File: src/rtl/sync_up_counter_jk_if.sv
// sync_up_counter_jk_if: control/status bundle for sync_up_counter_jk
//   EN    count enable            LOAD  parallel load strobe
//   D     parallel load value     Q     current count
//   TC    terminal count          OVF   sticky wrap flag
interface sync_up_counter_jk_if #(parameter int WIDTH = 4);
    logic             EN;
    logic             LOAD;
    logic [WIDTH-1:0] D;
    logic [WIDTH-1:0] Q;
    logic             TC;
    logic             OVF;
    modport master (output EN, LOAD, D, input Q, TC, OVF);
    modport slave (input EN, LOAD, D, output Q, TC, OVF);
endinterface

File: src/rtl/sync_up_counter_jk.sv
// sync_up_counter_jk: modulo-MODULUS synchronous up counter built from JK flip-flops
//   CLK  clock, rising edge      RST  synchronous active-high reset
//   bus  slave side of sync_up_counter_jk_if (EN, LOAD, D in; Q, TC, OVF out)
module sync_up_counter_jk #(
    parameter int WIDTH   = 4,
    parameter int MODULUS = 16
) (
    input logic                  CLK,
    input logic                  RST,
    sync_up_counter_jk_if.slave  bus
);
    localparam logic [WIDTH:0] LAST = (WIDTH + 1)'(MODULUS - 1);
    localparam bit POW2 = MODULUS == (1 << WIDTH);
    logic [WIDTH-1:0] q;
    logic [WIDTH-1:0] j;
    logic [WIDTH-1:0] k;
    logic [WIDTH-1:0] carry;
    logic [WIDTH-1:0] load_val;
    logic             wrap;
    logic             kill;
    logic             ovf;
    logic             ovf_next;
    always_comb begin
        wrap     = {1'b0, q} >= LAST;
        load_val = {1'b0, bus.D} <= LAST ? bus.D : '0;
        // bit i toggles when enabled and every lower bit is 1
        carry    = '0;
        for (int i = 0; i < WIDTH; i++)
            carry[i] = bus.EN && &(q | ~WIDTH'((1 << i) - 1));
        // non-power-of-two wrap (and illegal-state recovery): clear only the set bits
        kill     = bus.EN && wrap && !POW2;
        j        = RST ? '0 : bus.LOAD ? load_val  : kill ? '0 : carry;
        k        = RST ? '1 : bus.LOAD ? ~load_val : kill ? q  : carry;
        ovf_next = RST || bus.LOAD ? 1'b0 : bus.EN && wrap ? 1'b1 : ovf;
    end
    always_ff @(posedge CLK) begin
        for (int i = 0; i < WIDTH; i++)
            q[i] <= j[i] && k[i] ? ~q[i] : j[i] ? 1'b1 : k[i] ? 1'b0 : q[i];
        ovf <= ovf_next;
    end
    assign bus.Q   = q;
    assign bus.OVF = ovf;
    assign bus.TC  = bus.EN && ({1'b0, q} == LAST);
endmodule

File: src/flat_wrapper.sv
// flat-port wrapper written by rule: the top's interface ports become plain ports
module sync_up_counter_jk_flat 
#(
    parameter int WIDTH   = 4,
    parameter int MODULUS = 16
)
  (CLK, RST, bus_EN, bus_LOAD, bus_D, bus_Q, bus_TC, bus_OVF);
  sync_up_counter_jk_if #(.WIDTH(WIDTH)) bus_i ();
  input logic CLK;
  input logic RST;
  input wire logic [$bits(bus_i.EN)-1:0] bus_EN;
  input wire logic [$bits(bus_i.LOAD)-1:0] bus_LOAD;
  input wire logic [$bits(bus_i.D)-1:0] bus_D;
  output wire logic [$bits(bus_i.Q)-1:0] bus_Q;
  output wire logic [$bits(bus_i.TC)-1:0] bus_TC;
  output wire logic [$bits(bus_i.OVF)-1:0] bus_OVF;
  assign bus_i.EN = bus_EN;
  assign bus_i.LOAD = bus_LOAD;
  assign bus_i.D = bus_D;
  assign bus_Q = bus_i.Q;
  assign bus_TC = bus_i.TC;
  assign bus_OVF = bus_i.OVF;
  sync_up_counter_jk #(.WIDTH(WIDTH), .MODULUS(MODULUS)) u_core (.CLK(CLK), .RST(RST), .bus(bus_i));
endmodule
File: config.mk
export PLATFORM = ihp-sg13g2
export DESIGN_NAME = sync_up_counter_jk_flat
export DESIGN_NICKNAME = d
export VERILOG_FILES = /design/src/rtl/sync_up_counter_jk_if.sv /design/src/rtl/sync_up_counter_jk.sv /design/src/flat_wrapper.sv
export SDC_FILE = /design/constraint.sdc
export NUM_CORES = 1
export LEC_CHECK = 0
export BUFFER_PORTS_ARGS = -buffer_cell sg13g2_buf_4
export CAP_MARGIN = 20
export CORE_AREA = 20 20 83 86
export DETAILED_ROUTE_END_ITERATION = 8
export DIE_AREA = 0 0 103 106
export MAX_ROUTING_LAYER = Metal4
export SKIP_LAST_GASP = 1
export SLEW_MARGIN = 25
export SYNTH_ARGS = -nofsm -noshare
export SYNTH_HDL_FRONTEND = slang
export SYNTH_SLANG_ARGS = --single-unit
File: constraint.sdc
create_clock -name CLK -period 0.9 [get_ports CLK]
set_input_delay 0.135 -clock CLK [delete_from_list [all_inputs] [get_ports CLK]]
set_output_delay 0.135 -clock CLK [all_outputs]
set_load 0.01 [all_outputs]
## After elaboration in Yosys (flattened, before gate mapping)

Cells that the tools add are included.

- Flip-flop bits (word level): 5
- Input bits: 8
- Logic and storage cells: 44

- Magnitude comparators: 1
- Equal/unequal tests: 1
- Mux-type cells: 16
- Bitwise operators: 5
- Reductions and logical operators: 16

Operators with widths:

| operator | count |
|---|---|
| 4-bit two-way mux | 4 |
| 1-bit two-way mux | 12 |
| 3-bit nonzero test | 4 |
| 1-bit logical AND | 9 |
| 4-bit == test (second input constant) | 1 |
| 4-bit >= comparator (second input constant) | 1 |
| 1-bit NOT | 4 |
| 4-bit NOT | 1 |
| 3-bit AND reduction | 1 |
| 2-bit AND reduction | 1 |
| 1-bit logical OR | 1 |

## Depth between registers and ports, before layout

Gate-level depths: netlist of the first run.

- Depth after elaboration: 7
- Mapped depth: 3
- Gate-level depth less buffers: 3

## Least setup slack after synthesis of the first run

No wires, ideal clock.

- Kind: register -> register
- From: register u_core.q[0], in the netlist u_core.bus.Q[0]
- To: register u_core.q[3], in the netlist u_core.bus.Q[3]
- Library setup time: 0.126 ns
- Data arrival time: 0.568 ns
- Required time: 0.774 ns
- Setup slack: 0.206 ns
- Stages on the path, launching flop included: 4
- Buffers on the path: 0
- Cell sequence: dfrbpq_1 -> and4_1 -> xnor2_1 -> a21oi_1

- Longest elaborated chain between the ends: 6
- Elaborated cells between the ends (all ways): 10

RTL lines:

| what | line | RTL |
|---|---|---|
| start, declared | sync_up_counter_jk.sv:14 | `logic [WIDTH-1:0] q;` |
| start signal, assigned by index | sync_up_counter_jk.sv:38 | `q[i] <= j[i] && k[i] ? ~q[i] : j[i] ? 1'b1 : k[i] ? 1'b0 : q[i];` |
| 3-bit AND reduction (*) | sync_up_counter_jk.sv:29 | `carry[i] = bus.EN && &(q \| ~WIDTH'((1 << i) - 1));` |
| 1-bit logical AND (*) | sync_up_counter_jk.sv:29 |  |
| 4-bit two-way mux, on equally long branches (2 in series) | sync_up_counter_jk.sv:32, sync_up_counter_jk.sv:33 |  |
| 1-bit two-way mux / 1-bit logical AND (equally long branches) | sync_up_counter_jk.sv:38 |  |
| 1-bit two-way mux / 3-bit nonzero test (equally long branches) | n/a |  |

Every way passes the cells marked *; elsewhere a longest branch is shown, timed or not.
A chain may end at the register's enable or synchronous reset.

## Worst setup path after layout of the first run

- From: register u_core.q[0], in the netlist u_core.bus.Q[0]
- To: output bus_TC

- Longest elaborated chain between the ends: 2

RTL lines:

| what | line | RTL |
|---|---|---|
| 4-bit == test | sync_up_counter_jk.sv:43 | `assign bus.TC = bus.EN && ({1'b0, q} == LAST);` |
| 1-bit logical AND | sync_up_counter_jk.sv:43 |  |
| end, declared | flat_wrapper.sv:15 | `output wire logic [$bits(bus_i.TC)-1:0] bus_TC;` |

Every way passes these cells.

==> impl_metrics.env, run 1 <==
export IMPL_max_slew_margin=0.9492
export IMPL_grt_antenna_before_repair=0
export IMPL_start_util=0.1212
export IMPL_ys_ff_latch=5
export IMPL_htree_levels=1
export IMPL_critical_path_slowest_cell="dfrbpq_2"
export IMPL_path_clk_slew_ns=0.04
export IMPL_slew_violations=0
export IMPL_cts_path_max_buffers=2
export IMPL_power_uw=519.4
export IMPL_fin_crit_ns=0.8322
export IMPL_diodes=0
export IMPL_grt_max_degree=8
export IMPL_grt_first_pass_wirelength_um=1807
export IMPL_final_setup_viol_count=0
export IMPL_hold_class="in2reg"
export IMPL_required_ns=0.76
export IMPL_yosysWarnings=1
export IMPL_detail_route_iter0_violations=15
export IMPL_maxCapViolCount=0
export IMPL_crit_path_cell_trace="and4_1 > and2_1 > buf_4"
export IMPL_wl_per_cell_um=24.43
export IMPL_ant_nets=0
export IMPL_core_area_um2=3774
export IMPL_cts_sinks=5
export IMPL_grt_overflow=0
export IMPL_cts_hold_buffers=0
export IMPL_layout_commonest_cell="buf_4"
export IMPL_max_freq_mhz=1202
export IMPL_slowest_delay_ns=0.20
export IMPL_drive_gt1_frac=0.3725
export IMPL_ios=14
export IMPL_grt_pass1_vias=278
export IMPL_drc_errors=0
export IMPL_grt_usage=0.02436
export IMPL_status="completed"
export IMPL_fin_crit_sh=0.9246
export IMPL_yosysTopAreaCell="dfrbpq_1"
export IMPL_die_h_um=106
export IMPL_arrival_ns=0.70
export IMPL_worst_pin_slew_ns=0.1273
export IMPL_finalNetCount=60
export IMPL_synth_top_area_frac=0.5357
export IMPL_netlist_top_cells_area="dfrbpq_1 (54%), a21oi_1 (9.9%), xor2_1 (9.5%)"
export IMPL_path_buf_inv=1
export IMPL_synth_seq_area_share=0.5357
export IMPL_totalWireLength_um=1246
export IMPL_drv_fanout=0
export IMPL_power_density_nw_per_um2=706.9
export IMPL_crit_path_start_kind="flop"
export IMPL_synth_cell_type_count=12
export IMPL_die_area_um2=10920
export IMPL_first_pass_iters=2
export IMPL_crit_fanout=3
export IMPL_cts_buffers=3
export IMPL_ir_drop_v=0.0009962
export IMPL_clock_latency_ns=0.14
export IMPL_timing_setup_tns_ns=0
export IMPL_port_buffers=13
export IMPL_place_congestion=0.6195
export IMPL_die_w_um=103
export IMPL_cts_tree="done"
export IMPL_syn_to_final_growth_pct=60.71
export IMPL_syn_avg_cell_area_um2=16.93
export IMPL_rsz0062_at_grt="false"
export IMPL_synthCells=27
export IMPL_final_hold_violation_count=0
export IMPL_layout_common_cells="buf_4 (13), a21oi_1 (5), tiehi (5)"
export IMPL_cts_root_buf="buf_2"
export IMPL_tapcell_inserted=0
export IMPL_num_vias=242
export IMPL_netlist_area_um2=457.2
export IMPL_path_class="reg2out"
export IMPL_num_rows=16
export IMPL_via_per_inst=4.745
export IMPL_path_delay_family="simple AND/OR/NAND/NOR gates"
export IMPL_hpwlAfterDp_um=994.8
export IMPL_crit_path_end_kind="output port"
export IMPL_leakagePower_nw=190.0
export IMPL_finClkSkew_ns=0.003062
power breakdown:
group | switching (mW) | total (mW) | internal [mW]
clock | 0.0583 | 0.127 | 0.0687
sequential | 0.00693 | 0.325 | 0.318
combinational | 0.0293 | 0.0675 | 0.0382
repair_timing:
| action | 4_1_cts | 5_1_grt |
|---|---|---|
| endpoints found under the setup margin | 1 | 1 |
| setup buffers | 1 | 2 |
| pin swaps | 1 | 1 |
| gates resized for setup | 0 | 3 |
| endpoints found under the hold margin | 0 | 0 |
cells by family (layout without fill, tap and decap cells):
family,count (synthesis),in the layout,synth area share
compound gates,8,8,0.1587
xor+xnor,4,4,0.1270
buf+inv,2,22,0.02381
flops,5,5,0.5357
other cells,1,5,0.01587
simple gates,7,7,0.1389
worst paths after layout:
path / startpoint / end / slack (ns) / cells after the start
hold reg to reg: u_core.bus.OVF / u_core.bus.OVF / 0.30 / 2
setup reg to reg: u_core.bus.Q[0] / u_core.bus.OVF / 0.16 / 4
setup / recovery: u_core.bus.Q[0] / bus_TC / 0.07 / 3
hold / removal: RST / u_core.bus.Q[0] / 0.12 / 2
sequential cells by signal, summed over array words and instances, names as in the netlist:
register,cells
u_core.bus.Q,4
u_core.bus.OVF,1
metal layers:
metal	wire, um	vias to the layer above	part of all wire	GRT usage
Metal5	0	-	0	-
Metal4	0	0	0	0
Metal3	542	0	0.43	0.02699
Metal2	704	105	0.57	0.04506
Metal1	-	137	-	-
cell type report:
class,count,area [um^2]
Inverter,2,10.89
Clock inverter,1,5.443
Tie cell,5,36.29
Timing Repair Buffer,16,210.5
Fill cell,285,3039
Multi-Input combinational cell,19,194.1
Sequential cell,5,250.4
Clock buffer,3,27.22
stage by stage:
step,util,cell area (um^2),hold slack [ns],cells,worst slack (ns)
final,0.1947,734.8,0.1225,51,0.06783
after global routing,0.1947,734.8,0.1091,51,0.0006165
after CTS,0.1894,714.9,0.1227,49,0.01506
after detailed placement,0.1788,675.0,0.2787,44,0.1393
after global placement,0.1788,675.0,0.2696,44,0.1565
after floorplan,-,486.3,0.1877,31,0.2059
synthesized netlist by cell type (all sizes together):
cell type	instances
nor3	1
and2	1
dfrbpq	5
a21oi	5
tiehi	1
xor2	3
nand2	3
and4	1
xnor2	1
nand3	1
inv	2
o21ai	3
(Power assumes the default switching activity.)
==> run 2: changes to the inputs <==
- clock period: 0.9 -> 1 ns (I/O delays scaled with it)
==> run 2 against run 1 <==
Effect of this change: final cell count is 5.9% lower; global-route usage is 0.30 points lower; hold slack better by 0.017 ns; cell area is 3.7% lower; critical path type unchanged; largest power group unchanged; highest routed layer unchanged.
==> impl_metrics.env, run 2 (synthesis gave the netlist of run 1 again) <==
export IMPL_grt_max_degree=8
export IMPL_die_h_um=106
export IMPL_maxCapViolCount=0
export IMPL_path_buf_inv=1
export IMPL_max_slew_margin=0.9491
export IMPL_cts_hold_buffers=0
export IMPL_syn_to_final_growth_pct=54.76
export IMPL_p_int_uw=377.6
export IMPL_die_w_um=103
export IMPL_ios=14
export IMPL_grt_overflow=0
export IMPL_worst_pin_slew_ns=0.1276
export IMPL_hp_start="RST"
export IMPL_num_vias=230
export IMPL_wirelength_metal2_um=577
export IMPL_cts_path_max_buffers=2
export IMPL_drive_gt1_frac=0.3333
export IMPL_grt_first_pass_wirelength_um=1526
export IMPL_r2r_end="u_core.bus.OVF"
export IMPL_cp_depth=3
export IMPL_start_util=0.1212
export IMPL_path_delay_family="simple AND/OR/NAND/NOR gates"
export IMPL_drc_errors=0
export IMPL_cts_root_buf="buf_2"
export IMPL_via_per_inst=4.792
export IMPL_htree_levels=1
export IMPL_totalWireLength_um=1110
export IMPL_arrival_ns=0.78
export IMPL_layout_common_cells="buf_4 (13), a21oi_1 (5), dfrbpq_1 (5), tiehi (5)"
export IMPL_final_hold_violation_count=0
export IMPL_tapcell_inserted=0
export IMPL_worstHoldPathCells=2
export IMPL_first_pass_iters=2
export IMPL_p_clk_frac=0.246
export IMPL_grt_pass1_vias=242
export IMPL_cts_tree="done"
export IMPL_worstRegToRegCells=3
export IMPL_drv_fanout=0
export IMPL_status="completed"
export IMPL_pwr_share_seq=0.634
export IMPL_place_congestion=0.6201
export IMPL_whs_ns=0.1396
export IMPL_required_ns=0.85
export IMPL_crit_path_cell_trace="and4_1 > and2_1 > buf_4"
export IMPL_slew_violations=0
export IMPL_num_rows=16
export IMPL_crit_path_start_kind="flop"
export IMPL_ctsResizeCount=0
export IMPL_path_clk_slew_ns=0.04
export IMPL_cts_sinks=5
export IMPL_finalNetCount=57
export IMPL_r2r_start="u_core.bus.Q[0]"
export IMPL_metal3_length_um=533
export IMPL_layout_commonest_cell="buf_4"
export IMPL_fin_crit_ns=0.9308
export IMPL_path_class="reg2out"
export IMPL_grt_usage=0.02139
export IMPL_holdPathEnd="u_core.bus.Q[0]"
export IMPL_cts_buffers=3
export IMPL_leakagePower_nw=194.2
export IMPL_fin_crit_sh=0.9308
export IMPL_ant_nets=0
export IMPL_final_setup_viol_count=0
export IMPL_finClkSkew_ns=0.001696
export IMPL_crit_path_end_kind="output port"
export IMPL_wl_per_cell_um=23.13
export IMPL_core_area_um2=3774
export IMPL_fillers=277
export IMPL_grt_antenna_before_repair=0
export IMPL_wl_metal4_um=0
export IMPL_timing_setup_tns_ns=0
export IMPL_p_comb_frac=0.120
export IMPL_critical_path_slowest_cell="dfrbpq_1"
export IMPL_clock_latency_ns=0.14
export IMPL_p_sw_uw=81.67
export IMPL_crit_fanout=5
export IMPL_power_density_nw_per_um2=649.3
export IMPL_ir_drop_v=0.0007357
export IMPL_rrSetupSlack_ns=0.26
export IMPL_power_share_switching=0.1778
export IMPL_max_freq_mhz=1074
export IMPL_slowest_delay_ns=0.23
export IMPL_hold_class="in2reg"
export IMPL_port_buffers=13
export IMPL_largest_reg_flops=4
export IMPL_die_area_um2=10920
export IMPL_postCtsSetupBuffers=0
export IMPL_diodes=0
export IMPL_detail_route_iter0_violations=7
export IMPL_rsz0062_at_grt="false"
-- run 2: layout make-up --
class | count | area [um^2] | share of cell area
clock buffers | 3 | 27.22 | 0.03846
clock inverters | 1 | 5.443 | 0.007692
inverters | 2 | 10.89 | 0.01538
multi-input cells | 19 | 194.1 | 0.2744
flip-flops and latches | 5 | 244.9 | 0.3462
tie cells | 5 | 36.29 | 0.05128
repair buffers | 13 | 188.7 | 0.2667
-- run 2: metal layers --
layer	vias up	global-route usage	share of wire
Metal3	0	0.02600	0.48
Metal1	132	-	-
Metal4	0	0	0
Metal2	98	0.03632	0.52
Metal5	-	-	0
-- run 2: power by group through the flow --
stage / logic [mW] / clock network, mW / registers, mW
after floorplan: 0.0180 / 0 / 0.295
after global placement: 0.0549 / 0 / 0.294
after detailed placement: 0.0554 / 0 / 0.294
after CTS: 0.0558 / 0.118 / 0.291
after global routing: 0.0600 / 0.131 / 0.292
final: 0.0550 / 0.113 / 0.291
-- run 2: metrics by stage --
step | utilization | cells | cell area (um^2) | worst slack [ns] | power, mW
finish | 0.1875 | 48 | 707.6 | 0.06923 | 0.4595
floorplan | - | 31 | 486.3 | 0.3059 | 0.3129
CTS | 0.1875 | 48 | 707.6 | 0.05462 | 0.4646
global placement | 0.1788 | 44 | 675.0 | 0.2352 | 0.3486
detailed placement | 0.1788 | 44 | 675.0 | 0.2204 | 0.3496
global route | 0.1875 | 48 | 707.6 | 0.008225 | 0.4829
-- run 2: worst register-to-register path: stages (launching register included) --
cell and delay, ns:
dfrbpq_1 0.23, and4_1 0.21, a21oi_1 0.09, nor3_1 0.08
-- run 2: worst max-delay path by stage --
stage	start	end
2_1_floorplan	u_core.bus.Q[0]	u_core.bus.Q[3]
3_3_place_gp	u_core.bus.Q[0]	bus_TC
3_5_place_dp	u_core.bus.Q[0]	bus_TC
4_1_cts	u_core.bus.Q[0]	bus_TC
5_1_grt	u_core.bus.Q[0]	bus_TC
6_report	u_core.bus.Q[0]	bus_TC
==> run 3: changes to the inputs <==
==> constraint.sdc (replaced) <==
create_clock -name CLK -period 1.2 [get_ports CLK]
set_input_delay 0.18 -clock CLK [delete_from_list [all_inputs] [get_ports CLK]]
set_output_delay 0.18 -clock CLK [all_outputs]
set_load 0.005 [all_outputs]
==> run 3 against run 2 <==
Effect of this change: non-clock buffer count unchanged; critical path depth unchanged; final cell count unchanged; core utilization unchanged; count of clock-buffer cells in the layout unchanged; sequential share of layout area unchanged; first-iteration DRC count up 140%; die area unchanged; register-to-register slack better by 0.20 ns; critical endpoint unchanged; largest power group unchanged; highest routed layer unchanged.
==> impl_metrics.env, run 3 (synthesis gave the netlist of run 1 again) <==
export IMPL_wl_per_cell_um=23.40
export IMPL_diodes=0
export IMPL_cts_tree="done"
export IMPL_hold_class="in2reg"
export IMPL_finalNetCount=57
export IMPL_hp_start="RST"
export IMPL_die_w_um=103
export IMPL_drc_errors=0
export IMPL_num_vias=223
export IMPL_worst_pin_slew_ns=0.1216
export IMPL_syn_to_final_growth_pct=54.76
export IMPL_drive_gt1_frac=0.3333
export IMPL_die_area_um2=10920
export IMPL_timing_setup_tns_ns=0
export IMPL_cts_buffers=3
export IMPL_grt_pass1_vias=237
export IMPL_p_clk_frac=0.250
export IMPL_rsz0062_at_grt="false"
export IMPL_crit_path_end_kind="output port"
export IMPL_num_rows=16
export IMPL_wl_metal4_um=0
export IMPL_cts_sinks=5
export IMPL_crit_path_cell_trace="and4_1 > and2_1 > buf_4"
export IMPL_p_sw_uw=66.56
export IMPL_slowest_delay_ns=0.24
export IMPL_p_int_uw=314.6
export IMPL_p_comb_frac=0.113
export IMPL_pwr_share_seq=0.637
export IMPL_max_freq_mhz=1044
export IMPL_wirelength_metal2_um=616
export IMPL_first_pass_iters=2
export IMPL_core_area_um2=3774
export IMPL_detail_route_iter0_violations=17
export IMPL_htree_levels=1
export IMPL_postCtsSetupBuffers=0
export IMPL_maxCapViolCount=0
export IMPL_fin_crit_sh=0.7985
export IMPL_layout_common_cells="buf_4 (13), a21oi_1 (5), dfrbpq_1 (5), tiehi (5)"
export IMPL_slew_violations=0
export IMPL_grt_usage=0.02409
export IMPL_grt_first_pass_wirelength_um=1713
export IMPL_die_h_um=106
export IMPL_metal3_length_um=506
export IMPL_worstHoldPathCells=2
export IMPL_status="completed"
export IMPL_critical_path_slowest_cell="dfrbpq_1"
export IMPL_ant_nets=0
export IMPL_r2r_start="u_core.bus.Q[0]"
export IMPL_place_congestion=0.6220
export IMPL_final_hold_violation_count=0
export IMPL_ios=14
export IMPL_grt_antenna_before_repair=0
export IMPL_power_uw=381.3
export IMPL_tapcell_inserted=0
export IMPL_max_slew_margin=0.9515
export IMPL_cts_path_max_buffers=2
export IMPL_layout_commonest_cell="buf_4"
export IMPL_ctsResizeCount=0
export IMPL_arrival_ns=0.78
export IMPL_via_per_inst=4.646
export IMPL_r2r_end="u_core.bus.Q[3]"
export IMPL_clock_latency_ns=0.14
export IMPL_holdPathEnd="u_core.bus.Q[0]"
export IMPL_fin_crit_ns=0.9581
export IMPL_leakagePower_nw=193.4
export IMPL_finClkSkew_ns=0.0007248
export IMPL_cts_hold_buffers=0
export IMPL_crit_fanout=5
export IMPL_grt_max_degree=8
export IMPL_port_buffers=13
export IMPL_ir_drop_v=0.009037
export IMPL_cts_root_buf="buf_2"
export IMPL_required_ns=1.02
export IMPL_hpwlAfterDp_um=952
export IMPL_grt_overflow=0
export IMPL_start_util=0.1212
export IMPL_power_density_nw_per_um2=538.9
export IMPL_drv_fanout=0
export IMPL_totalWireLength_um=1123
export IMPL_rrSetupSlack_ns=0.46
export IMPL_crit_path_start_kind="flop"
export IMPL_power_share_switching=0.1745
export IMPL_final_setup_viol_count=0
export IMPL_largest_reg_flops=4
export IMPL_worstRegToRegCells=3
export IMPL_path_class="reg2out"
export IMPL_path_clk_slew_ns=0.04
run 3: worst max-delay path: cells and delay by family, from the launching register on:
| family | cells | cell delay (ns) |
|---|---|---|
| buf+inv | 1 | 0.08 |
| flops | 1 | 0.24 |
| simple gates | 2 | 0.32 |
run 3: power by group through the flow:
stage          combinational, mW  sequential [mW]  clock, mW
2_1_floorplan             0.0150            0.244          0
3_3_place_gp              0.0435            0.245          0
3_5_place_dp              0.0437            0.246          0
4_1_cts                   0.0439            0.243      0.101
5_1_grt                   0.0479            0.244      0.108
6_report                  0.0430            0.243     0.0954
run 3: worst max-delay path by stage:
stage / startpoint / to / slack (ns) / depth (start not counted)
floorplan: u_core.bus.Q[0] / u_core.bus.Q[3] / 0.53 / 3
global placement: bus_EN / bus_TC / 0.40 / 4
detailed placement: u_core.bus.Q[0] / bus_TC / 0.39 / 3
CTS: u_core.bus.Q[0] / bus_TC / 0.22 / 3
global route: u_core.bus.Q[0] / bus_TC / 0.19 / 3
finish: u_core.bus.Q[0] / bus_TC / 0.24 / 3
run 3: area by class of cell:
type,count,area [um^2]
Inverter,2,10.89
Clock buffer,3,27.22
Sequential cell,5,244.9
Clock inverter,1,5.443
Multi-Input combinational cell,19,194.1
Fill cell,282,3066
Timing Repair Buffer,13,188.7
Tie cell,5,36.29
run 3: routing by layer:
metal / part of all wire / track usage / up-vias
Metal4: 0 / 0 / 0
Metal1: - / - / 132
Metal3: 0.45 / 0.02765 / 0
Metal2: 0.55 / 0.04322 / 91
Metal5: 0 / - / -
run 3: stage by stage:
step	instances	hold slack, ns	worst slack [ns]	instance area (um^2)	utilization
3_3_place_gp	44	0.2855	0.3979	675.0	0.1788
5_1_grt	48	0.1575	0.1878	707.6	0.1875
4_1_cts	48	0.1606	0.2201	707.6	0.1875
6_report	48	0.1655	0.2419	707.6	0.1875
2_1_floorplan	31	0.2327	0.5272	486.3	-
3_5_place_dp	44	0.2914	0.3918	675.0	0.1788
